===== src/rtl/riscv_pipe_defs_pkg.sv =====
// Shared RISC-V pipeline definitions: default widths, the canonical NOP encoding and
// the IF/ID buffer occupancy states, encoded as {main_valid, skid_valid}.
package riscv_pipe_defs_pkg;

    localparam int XLEN       = 64;
    localparam int DEF_PC_W   = XLEN;
    localparam int DEF_INST_W = 32;

    localparam logic [31:0] RV_NOP_INST = 32'h0000_0013;

    typedef enum logic [1:0] {
        ST_EMPTY = 2'b00,
        ST_ONE   = 2'b10,
        ST_FULL  = 2'b11
    } stage_state_e;

endpackage


===== src/rtl/if_id_skid_stage.sv =====
// IF/ID pipeline stage with a main + skid entry, flush, hazard stall and NOP bubble output.
// Optional PIPE_STAGE_PERF_EN adds saturating stall_cnt / flush_cnt performance counters.
module if_id_skid_stage
    import riscv_pipe_defs_pkg::*;
#(
    parameter int                 PC_W     = DEF_PC_W,
    parameter int                 INST_W   = DEF_INST_W,
    parameter logic [INST_W-1:0]  NOP_INST = INST_W'(RV_NOP_INST)
`ifdef PIPE_STAGE_PERF_EN
    ,
    parameter int                 CNT_W    = 32
`endif
) (
    input  logic              clk,
    input  logic              reset,
    input  logic              in_valid,
    output logic              in_ready,
    input  logic [PC_W-1:0]   in_pc,
    input  logic [INST_W-1:0] in_inst,
    input  logic              stall,
    input  logic              flush,
    output logic              out_valid,
    input  logic              out_ready,
    output logic [PC_W-1:0]   out_pc,
    output logic [INST_W-1:0] out_inst
`ifdef PIPE_STAGE_PERF_EN
    ,
    output logic [CNT_W-1:0]  stall_cnt,
    output logic [CNT_W-1:0]  flush_cnt
`endif
);

    logic              main_valid_q, main_valid_d;
    logic              skid_valid_q, skid_valid_d;
    logic              in_ready_q,   in_ready_d;
    logic [PC_W-1:0]   main_pc_q,    main_pc_d;
    logic [INST_W-1:0] main_inst_q,  main_inst_d;
    logic [PC_W-1:0]   skid_pc_q,    skid_pc_d;
    logic [INST_W-1:0] skid_inst_q,  skid_inst_d;

    stage_state_e state;
    logic         take;
    logic         acc;

    assign take = main_valid_q & out_ready & ~stall;
    assign acc  = in_valid & in_ready_q;

    always_comb begin
        state        = stage_state_e'({main_valid_q, skid_valid_q});
        main_valid_d = main_valid_q;
        skid_valid_d = skid_valid_q;
        main_pc_d    = main_pc_q;
        main_inst_d  = main_inst_q;
        skid_pc_d    = skid_pc_q;
        skid_inst_d  = skid_inst_q;

        case (state)
            ST_EMPTY: begin
                if (acc) begin
                    main_valid_d = 1'b1;
                    main_pc_d    = in_pc;
                    main_inst_d  = in_inst;
                end
            end
            ST_ONE: begin
                if (take && acc) begin
                    main_pc_d   = in_pc;
                    main_inst_d = in_inst;
                end else if (take) begin
                    main_valid_d = 1'b0;
                end else if (acc) begin
                    skid_valid_d = 1'b1;
                    skid_pc_d    = in_pc;
                    skid_inst_d  = in_inst;
                end
            end
            ST_FULL: begin
                if (take) begin
                    skid_valid_d = 1'b0;
                    main_pc_d    = skid_pc_q;
                    main_inst_d  = skid_inst_q;
                end
            end
            default: begin
                main_valid_d = 1'b0;
                skid_valid_d = 1'b0;
            end
        endcase

        // A redirect discards everything held, including a same-cycle acceptance.
        if (flush) begin
            main_valid_d = 1'b0;
            skid_valid_d = 1'b0;
        end

        in_ready_d = ~skid_valid_d;
    end

    always_ff @(posedge clk) begin
        if (reset) begin
            main_valid_q <= 1'b0;
            skid_valid_q <= 1'b0;
            in_ready_q   <= 1'b1;
            main_pc_q    <= '0;
            main_inst_q  <= NOP_INST;
            skid_pc_q    <= '0;
            skid_inst_q  <= NOP_INST;
        end else begin
            main_valid_q <= main_valid_d;
            skid_valid_q <= skid_valid_d;
            in_ready_q   <= in_ready_d;
            main_pc_q    <= main_pc_d;
            main_inst_q  <= main_inst_d;
            skid_pc_q    <= skid_pc_d;
            skid_inst_q  <= skid_inst_d;
        end
    end

    assign in_ready  = in_ready_q;
    assign out_valid = main_valid_q;
    assign out_pc    = main_valid_q ? main_pc_q   : '0;
    assign out_inst  = main_valid_q ? main_inst_q : NOP_INST;

    assert property (@(posedge clk) disable iff (reset) !(skid_valid_q && !main_valid_q));

`ifdef PIPE_STAGE_PERF_EN
    logic [CNT_W-1:0] stall_cnt_q, stall_cnt_d;
    logic [CNT_W-1:0] flush_cnt_q, flush_cnt_d;

    // Flush cycles are attributed to flush_cnt only, never to stall_cnt.
    always_comb begin
        stall_cnt_d = stall_cnt_q;
        flush_cnt_d = flush_cnt_q;
        if (main_valid_q && !take && !flush && (stall_cnt_q != '1)) begin
            stall_cnt_d = stall_cnt_q + CNT_W'(1);
        end
        if (flush && (main_valid_q || skid_valid_q) && (flush_cnt_q != '1)) begin
            flush_cnt_d = flush_cnt_q + CNT_W'(1);
        end
    end

    always_ff @(posedge clk) begin
        if (reset) begin
            stall_cnt_q <= '0;
            flush_cnt_q <= '0;
        end else begin
            stall_cnt_q <= stall_cnt_d;
            flush_cnt_q <= flush_cnt_d;
        end
    end

    assign stall_cnt = stall_cnt_q;
    assign flush_cnt = flush_cnt_q;
`endif

endmodule


===== config.mk =====
export PLATFORM = ihp-sg13g2
export DESIGN_NAME = if_id_skid_stage
export DESIGN_NICKNAME = d
export VERILOG_FILES = /design/src/rtl/riscv_pipe_defs_pkg.sv /design/src/rtl/if_id_skid_stage.sv
export SDC_FILE = /design/constraint.sdc
export NUM_CORES = 1
export LEC_CHECK = 0
export BUFFER_PORTS_ARGS = -buffer_cell sg13g2_buf_1
export CAP_MARGIN = 25
export CORE_ASPECT_RATIO = 1.2
export CORE_UTILIZATION = 52
export DETAILED_ROUTE_END_ITERATION = 16
export PLACE_DENSITY = 0.79
export SLEW_MARGIN = 30
export SYNTH_ARGS = -nofsm -noshare
export SYNTH_HDL_FRONTEND = slang
export SYNTH_SLANG_ARGS = --single-unit

===== constraint.sdc =====
create_clock -name clk -period 1.1 [get_ports clk]
set_clock_uncertainty 0.2 [all_clocks]
set_input_delay 0.11 -clock clk [delete_from_list [all_inputs] [get_ports clk]]
set_output_delay 0.11 -clock clk [all_outputs]
set_load 0.02 [all_outputs]

==> flow_summary.json, run 1 <==
{
  "whs_ps": -129.1,
  "max_cap_violations": 0,
  "ys.flop_type": "dfrbpq_1",
  "cts_tree": "done",
  "num_rows": 56,
  "synth_compound_area_frac": 0.06276,
  "crit_end": "main_pc_q[49]",
  "grt_max_degree": 17,
  "required_ps": 1130,
  "wl_per_cell_um": 29.51,
  "antenna_cells": 0,
  "yosys.cell_count.top_type": "dfrbpq_1",
  "max_stage_delay_ps": 220,
  "cts_buffer_depth": 3,
  "clockRootBuffer": "buf_8",
  "period_share": 1.319,
  "htreeDepth": 5,
  "area_growth_pct": 50.50,
  "p_per_area_nw_per_um2": 645.0,
  "setup_viol": 292,
  "cts_buffers": 49,
  "slew_viol_final": 0,
  "rrSetupSlack_ps": -350,
  "worst_pin_slew_ps": 226.6,
  "critical_path_class": "reg2reg",
  "grt_pass1_vias": 9987,
  "initial_core_util": 0.5251,
  "cp_slowest_cell": "dfrbpq_2",
  "fp.dieArea_um2": 52760,
  "syn_area_um2": 19690,
  "drt-pass1-iter-count": 5,
  "overflow": 0,
  "crit_start": "out_valid",
  "synthDistinctLibCells": 25,
  "num_tap_cells": 0,
  "cp_cell_sequence": "buf_1, nand3b_1, a21oi_2, buf_8, buf_2, buf_8, nor2_1, nor3_2",
  "antenna_left": 0,
  "synthMuxAreaShare": 0.09124,
  "fp.coreArea_um2": 37490,
  "cp-start-kind": "flop",
  "p_leak_nw": 845.9,
  "portBuffers": 199,
  "rsz0062_at_grt": "yes",
  "via_count": 9856,
  "grtUsageTotal": 0.1179,
  "ys_warn_count": 1,
  "r2r_start": "out_valid",
  "clock_latency_ps": 370,
  "path_clk_slew_ps": 30,
  "drt_iter0_markers": 795,
  "grt_first_pass_wirelength_um": 72040,
  "routed_wirelength_um": 50750,
  "worstReg2RegEnd": "main_pc_q[49]",
  "synth_xor_area_frac": 0,
  "status": "finished, violations left",
  "fp.dieH_um": 248.2,
  "reg2reg_depth": 8,
  "die_w_um": 212.6,
  "worst_slack_ps": -351.3,
  "cp_max_fo": 5,
  "seq_area_frac_synth": 0.4852,
  "yosysTopAreaCell": "dfrbpq_1",
  "synth_comb_area_leader": "simple AND/OR/NAND/NOR gates",
  "grt_antenna_before_repair": 0,
  "gp_congestion": 0.5338,
  "crit_top_cell": "buf_8",
  "worstPathArrival_ps": 1480,
  "syn_area_per_cell_um2": 18.45,
  "clkSinkCount": 195,
  "critPathCaptureType": "flop",
  "yosys_register_bits": 195,
  "synthSimpleGateAreaFrac": 0.2703,
  "hpwl_um": 30090,
  "drive_gt1_frac": 0.3959,
  "vdd_drop_max_uv": 8111,
  "netlist_instances": 1067,
  "period_minus_slack_ps": 1451,
  "pin_count": 200,
  "ctsHoldBuffers": 101,
  "final_cell_area_um2": 29630,
  "drcViolationCount": 0,
  "violations": "negative hold slack, max-fanout violations, negative setup slack",
  "slew_headroom": 0.9096,
  "dp_slack_ps": -338.5,
  "place_area_um2": 23200,
  "synth_top_area_frac": 0.4852,
  "max_freq_mhz": 689.1,
  "nNetsFinal": 1820,
  "nFillCells": 1267,
  "vias_per_cell": 5.730,
  "synth_area_leaders": "dfrbpq_1, mux2_1, nor2_1",
  "drv_fanout": 1,
  "hold_violations": 3,
  "ys_top_cells_by_count": "dfrbpq_1, nor2_1, nand2_1, mux2_1, and2_1",
  "hp-class": "in2reg"
}
## power breakdown
part	switching [W]	internal (W)	total, W
Combinational	0.00108	0.00129	0.00237
Sequential	0.000159	0.00998	0.0101
Clock	0.00227	0.00434	0.00661
Total	0.00350	0.0156	0.0191
## state kept, by name (all words and copies together) (netlist names)
register / count
main_inst_q: 32
out_valid: 1
skid_inst_q: 32
skid_valid_q: 1
skid_pc_q: 64
main_pc_q: 64
in_ready: 1
## area by class of cell
class                   instances  area, µm²  share of cell area
inverters                       2      10.89           0.0003674
multi-input cells             781       9121              0.3078
clock inverters                 3      16.33           0.0005511
flip-flops and latches        195       9556              0.3225
clock buffers                  50       1511             0.05101
tie cells                     195       1415             0.04776
repair buffers                494       8000              0.2700
## cells in the final DEF, fill, tap and decap left out, types with 16 or more instances in the layout
cell           count
nor3_2            85
dfrbpq_1         193
buf_2             89
dlygate4sd3_1    101
nor2_2           155
and2_1            84
buf_1            149
nand2_2           71
a21oi_1           32
a21oi_2           64
buf_8            123
buf_16            61
nand2_1          117
nor3_1            16
tiehi            195
nor2_1            34
buf_4             21
mux2_1            99
## how the worst min path moves through the flow
stage | start | end | slack (ps) | depth (start not counted)
6_report | in_valid | skid_valid_q | -130 | 3
5_1_grt | in_valid | skid_valid_q | -130 | 3
4_1_cts | in_valid | skid_valid_q | -150 | 3
3_5_place_dp | skid_pc_q[24] | skid_pc_q[24] | 90 | 2
3_3_place_gp | skid_pc_q[25] | skid_pc_q[25] | 80 | 2
2_1_floorplan | in_pc[23] | skid_pc_q[23] | 9 | 2
## critical path, delay by kind of cell (launching register included)
family | cells | cell delay, ps
AOI/OAI and AO/OA | 1 | 160
buffers and inverters | 4 | 390
DFF | 1 | 220
and+or+nand+nor | 3 | 340
## logic make-up (layout without fill, tap and decap cells)
group / count (synthesis) / after routing
buffers and inverters: 90 / 549
multiplexers: 99 / 99
flip-flops: 195 / 195
AND/OR/NAND/NOR: 584 / 584
AO/OA/AOI/OAI: 98 / 98
other: 1 / 195
## routing by layer
metal | vias up | track usage | wire, µm
Metal3 | 441 | 0.1602 | 18250
Metal4 | 7 | 0.004834 | 3104
Metal5 | - | 0 | 21
Metal1 | 4760 | - | -
Metal2 | 4648 | 0.3244 | 29370
## through the flow
step                setup TNS, ps  total power, W  utilization  std cells  hold slack, ps
finish                     -71680         0.01911       0.7903       1720          -129.1
global route               -92770         0.01960       0.7903       1720          -127.0
CTS                        -64520         0.01880       0.7673       1714          -149.1
detailed placement         -33820         0.01159       0.6188       1540           87.36
global placement           -25740         0.01155       0.6186       1539           83.02
floorplan                  -12250         0.01114            -       1261           8.868
## what timing repair did
| item | in CTS | in global routing |
|---|---|---|
| endpoints found under the setup margin | 290 | 293 |
| pin swaps | 137 | 58 |
| endpoints found under the hold margin | 195 | 3 |
| gates resized for setup | 341 | 112 |
| setup buffers | 20 | 12 |
Power figures use the tool's default switching activity.
==> inputs of run 2 (changes only) <==
clock period = 1.3 ns   (was 1.1 ns; I/O delays follow)
==> flow_summary.json, run 2 (synthesis results as in run 1) <==
{
  "wl_metal4_um": 4706,
  "period_minus_slack_ps": 1458,
  "total_power_w": 0.01631,
  "period_share": 1.122,
  "vias_per_cell": 5.850,
  "fp.dieArea_um2": 52760,
  "critical_path_class": "reg2reg",
  "power_frac_comb": 0.128,
  "grt_antenna_before_repair": 0,
  "portBuffers": 199,
  "max_freq_mhz": 685.9,
  "crit_family": "buffers and inverters",
  "wl_per_cell_um": 31.16,
  "max_cap_violations": 0,
  "gp_congestion": 0.5232,
  "whs_ps": 100.3,
  "layout_common_cells": "tiehi, dfrbpq_1, buf_1",
  "fp.dieH_um": 248.2,
  "num_rows": 56,
  "required_ps": 1330,
  "rsz0062_at_grt": "yes",
  "cp_slowest_cell": "dfrbpq_2",
  "pin_count": 200,
  "hold_violations": 0,
  "grt_first_pass_wirelength_um": 67900,
  "clkPwrFrac": 0.346,
  "drv_fanout": 1,
  "grt_pass1_vias": 9590,
  "overflow": 0,
  "initial_core_util": 0.5251,
  "hpwl_um": 28990,
  "top_layer": "Metal5",
  "tns_ps": -21280,
  "num_tap_cells": 0,
  "antenna_left": 0,
  "slew_headroom": 0.8972,
  "violations": "max-fanout violations, negative setup slack",
  "cp_max_fo": 7,
  "power_frac_seq": 0.526,
  "max_stage_delay_ps": 230,
  "cp_cell_sequence": "buf_8, nand3b_1, a21oi_2, buf_2, buf_16, buf_2, buf_8, nor2_1, nor3_1",
  "cts_tree": "done",
  "worst_slack_ps": -158.0,
  "setup_viol": 283,
  "p_leak_nw": 816.8,
  "swShare": 0.1873,
  "grtUsageTotal": 0.1108,
  "htreeDepth": 5,
  "drt-metal2-wl_um": 30330,
  "drt-pass1-iter-count": 5,
  "area_growth_pct": 56.06,
  "status": "finished, violations left",
  "wl_metal3_um": 19150,
  "slew_viol_final": 0,
  "hp-class": "reg2reg",
  "cts_buffer_depth": 3,
  "clkSinkCount": 195,
  "worstPathArrival_ps": 1490,
  "p_per_area_nw_per_um2": 530.7,
  "cts_buffers": 49,
  "dp_slack_ps": -88.05,
  "die_w_um": 212.6,
  "grt_max_degree": 17,
  "power.switching_w": 0.003054,
  "p_int_w": 0.01325,
  "drcViolationCount": 0,
  "nNetsFinal": 1840,
  "path_buf_inv": 5,
  "via_count": 10174,
  "cp-start-kind": "flop",
  "path_clk_slew_ps": 30,
  "drive_gt1_frac": 0.4089,
  "worst_pin_slew_ps": 257.8,
  "layout.cells.most_common": "tiehi",
  "clock_latency_ps": 370,
  "antenna_cells": 0,
  "critPathCaptureType": "flop",
  "drt_iter0_markers": 790,
  "fp.coreArea_um2": 37490,
  "vdd_drop_max_uv": 7847,
  "top_regs": "main_pc_q x64, skid_pc_q x64",
  "clockRootBuffer": "buf_8",
  "fin_util": 0.8195,
  "routed_wirelength_um": 54190
}
==> run 2: worst paths after layout <==
check | from | endpoint | slack [ps] | cells past startpoint
hold reg to reg | skid_inst_q[20] | skid_inst_q[20] | 100 | 2
hold / removal | skid_inst_q[20] | skid_inst_q[20] | 100 | 2
setup / recovery | out_valid | main_inst_q[18] | -160 | 9
setup reg to reg | out_valid | main_inst_q[18] | -160 | 9
==> run 2: routing by layer <==
| metal | track usage | vias to the layer above |
|---|---|---|
| Metal4 | 0.003834 | 4 |
| Metal2 | 0.3041 | 4856 |
| Metal1 | - | 4811 |
| Metal5 | 0 | - |
| Metal3 | 0.1518 | 503 |
==> run 2: worst register-to-register path, stage delays in order (launching register included) <==
cell and delay [ps]:
dfrbpq_2 230, buf_8 100, nand3b_1 120, a21oi_2 150, buf_2 130, buf_16 90, buf_2 90, buf_8 70
nor2_1 30, nor3_1 120
==> run 2: final cells by class <==
class	instances	area [µm²]
clock buffers	49	1504
clock inverters	3	16.33
fillers	1160	6768
inverters	2	10.89
multi-input cells	781	9206
flip-flops and latches	195	9558
tie cells	195	1415
repair buffers	514	9014
==> run 2: per-stage QoR <==
step / area (µm²) / cells
detailed placement: 22540 / 1523
global placement: 22540 / 1523
floorplan: 21100 / 1261
CTS: 27130 / 1700
finish: 30730 / 1739
global route: 30730 / 1739
==> run 2: repair_timing <==
action	CTS	global route
endpoints found under the setup margin	252	292
hold buffers	101	0
hold endpoints to repair	195	0
setup buffers	24	42
pin swaps	16	137
resized for setup	238	352
==> run 2: power groups by stage <==
stage                     combinational (W)  clock [W]  sequential, W
after CTS                           0.00148    0.00562        0.00855
after floorplan                    0.000849          0        0.00857
after global routing                0.00221    0.00594        0.00859
final                               0.00209    0.00565        0.00857
after detailed placement            0.00108          0        0.00862
after global placement              0.00106          0        0.00861
==> inputs of run 3 (changes only) <==
MAX_ROUTING_LAYER = Metal4   (was not set)
==> flow_summary.json, run 3 (synthesis results as in run 1) <==
{
  "status": "finished, violations left",
  "violations": "max-fanout violations, negative setup slack",
  "rsz0062_at_grt": "yes",
  "max_cap_violations": 0,
  "cp_slowest_cell": "dfrbpq_2",
  "path_clk_slew_ps": 30,
  "grt_first_pass_wirelength_um": 68100,
  "critPathCaptureType": "primary output",
  "drv_fanout": 1,
  "cp_cell_sequence": "buf_2, buf_8, buf_16, buf_16, and2_2, buf_8",
  "regArea_um2": 9558,
  "grt_antenna_before_repair": 0,
  "cts_buffer_depth": 3,
  "multi_input_area_um2": 9507,
  "fp.dieH_um": 248.2,
  "reg2reg_depth": 8,
  "num_rows": 56,
  "min_to": "skid_pc_q[10]",
  "fp.dieArea_um2": 52760,
  "rrSetupSlack_ps": -140,
  "drive_gt1_frac": 0.4404,
  "hpwl_um": 28990,
  "clock_latency_ps": 370,
  "wl_per_cell_um": 32.66,
  "required_ps": 970,
  "grt_max_degree": 17,
  "grt_pass1_vias": 9641,
  "worst_slack_ps": -176.2,
  "slew_viol_final": 0,
  "wl_metal3_um": 19620,
  "p_per_area_nw_per_um2": 527.6,
  "slew_headroom": 0.8964,
  "antenna_cells": 0,
  "vias_per_cell": 6.023,
  "path_buf_inv": 5,
  "via_count": 10517,
  "antenna_left": 0,
  "htreeDepth": 5,
  "initial_core_util": 0.5251,
  "max_freq_mhz": 677.4,
  "dp_slack_ps": -88.05,
  "r2r_start": "out_valid",
  "drcViolationCount": 0,
  "worstPathArrival_ps": 1150,
  "layout.cells.most_common": "tiehi",
  "layout_common_cells": "tiehi, dfrbpq_1, buf_1",
  "setup_viol": 283,
  "period_minus_slack_ps": 1476,
  "grtUsageTotal": 0.1531,
  "drt-pass1-iter-count": 5,
  "hold_violations": 0,
  "overflow": 0,
  "fp.coreArea_um2": 37490,
  "nNetsFinal": 1847,
  "portBuffers": 199,
  "cp-start-kind": "flop",
  "crit_family": "buffers and inverters",
  "wl_metal4_um": 5258,
  "holdPathStages": 2,
  "cp_max_fo": 6,
  "hp-class": "reg2reg",
  "nFillCells": 1086,
  "gp_congestion": 0.6550,
  "worst_pin_slew_ps": 259.9,
  "area_growth_pct": 58.14,
  "cts_tree": "done",
  "clockRootBuffer": "buf_8",
  "top_regs": "main_pc_q x64, skid_pc_q x64",
  "max_stage_delay_ps": 230,
  "worstReg2RegEnd": "main_pc_q[52]",
  "vdd_drop_max_uv": 5981,
  "cts_buffers": 49,
  "pin_count": 200,
  "p_leak_nw": 809.5,
  "critical_path_class": "reg2out",
  "clkSinkCount": 195,
  "num_tap_cells": 0,
  "drt-metal2-wl_um": 32130,
  "drt_iter0_markers": 1000,
  "tns_ps": -19810,
  "die_w_um": 212.6,
  "routed_wirelength_um": 57020,
  "period_share": 1.136,
  "holdCritStartpoint": "skid_pc_q[10]"
}
## run 3: cell count changes in the layout (fill, tap and decap cells not counted), moves of 4 or more
cell	before	now
nor2_1	68	31
nor2_2	121	158
nor3_1	24	1
nor3_2	77	100
buf_1	164	173
buf_8	148	144
## run 3: what timing repair did
item | CTS | global route
setup endpoints to repair | 252 | 292
resized for setup | 238 | 420
pin swaps | 16 | 120
hold endpoints to repair | 195 | 0
setup buffers | 24 | 47
hold buffers | 101 | 0
## run 3: cell type report
type / count / share of cell area
Clock buffer: 49 / 0.04831
Timing Repair Buffer: 521 / 0.2930
Tie cell: 195 / 0.04545
Clock inverter: 3 / 0.0005245
Sequential cell: 195 / 0.3070
Inverter: 2 / 0.0003497
Multi-Input combinational cell: 781 / 0.3054
## run 3: worst min-delay path, stage by stage, from the launching register on
cell and delay, ps:
dfrbpq_1 180, nand2_1 40, a21oi_2 40
## run 3: worst max path at each step
| stage | startpoint | to | slack, ps | cells past startpoint |
|---|---|---|---|---|
| final | out_valid | out_pc[8] | -180 | 6 |
| after floorplan | out_valid | main_inst_q[19] | 20 | 8 |
| after detailed placement | out_valid | main_pc_q[39] | -90 | 6 |
| after global routing | out_valid | out_pc[8] | -240 | 6 |
| after global placement | skid_valid_q | skid_pc_q[13] | -30 | 6 |
| after CTS | out_valid | out_pc[37] | -110 | 5 |
## run 3: power breakdown
part / internal (W) / switching (W)
Combinational: 0.00116 / 0.000986
Sequential: 0.00844 / 0.000150
Clock: 0.00366 / 0.00202
Total: 0.0133 / 0.00315
## run 3: stage by stage
stage	power (W)	area (µm²)	cells	utilization	hold WS (ps)
after floorplan	0.009424	21100	1261	-	28.87
after global placement	0.009669	22540	1523	0.6011	84.80
after detailed placement	0.009698	22540	1523	0.6011	88.11
after CTS	0.01565	27130	1700	0.7237	5.467
after global routing	0.01682	31140	1746	0.8304	91.90
final	0.01643	31140	1746	0.8304	101.1
## run 3: per-layer routing
layer   vias up  share of wire  global-route usage
Metal5        -              0                   -
Metal4        0          0.092            0.003834
Metal3      628           0.34              0.1517
Metal2     5069           0.56              0.3042
Metal1     4820              -                   -
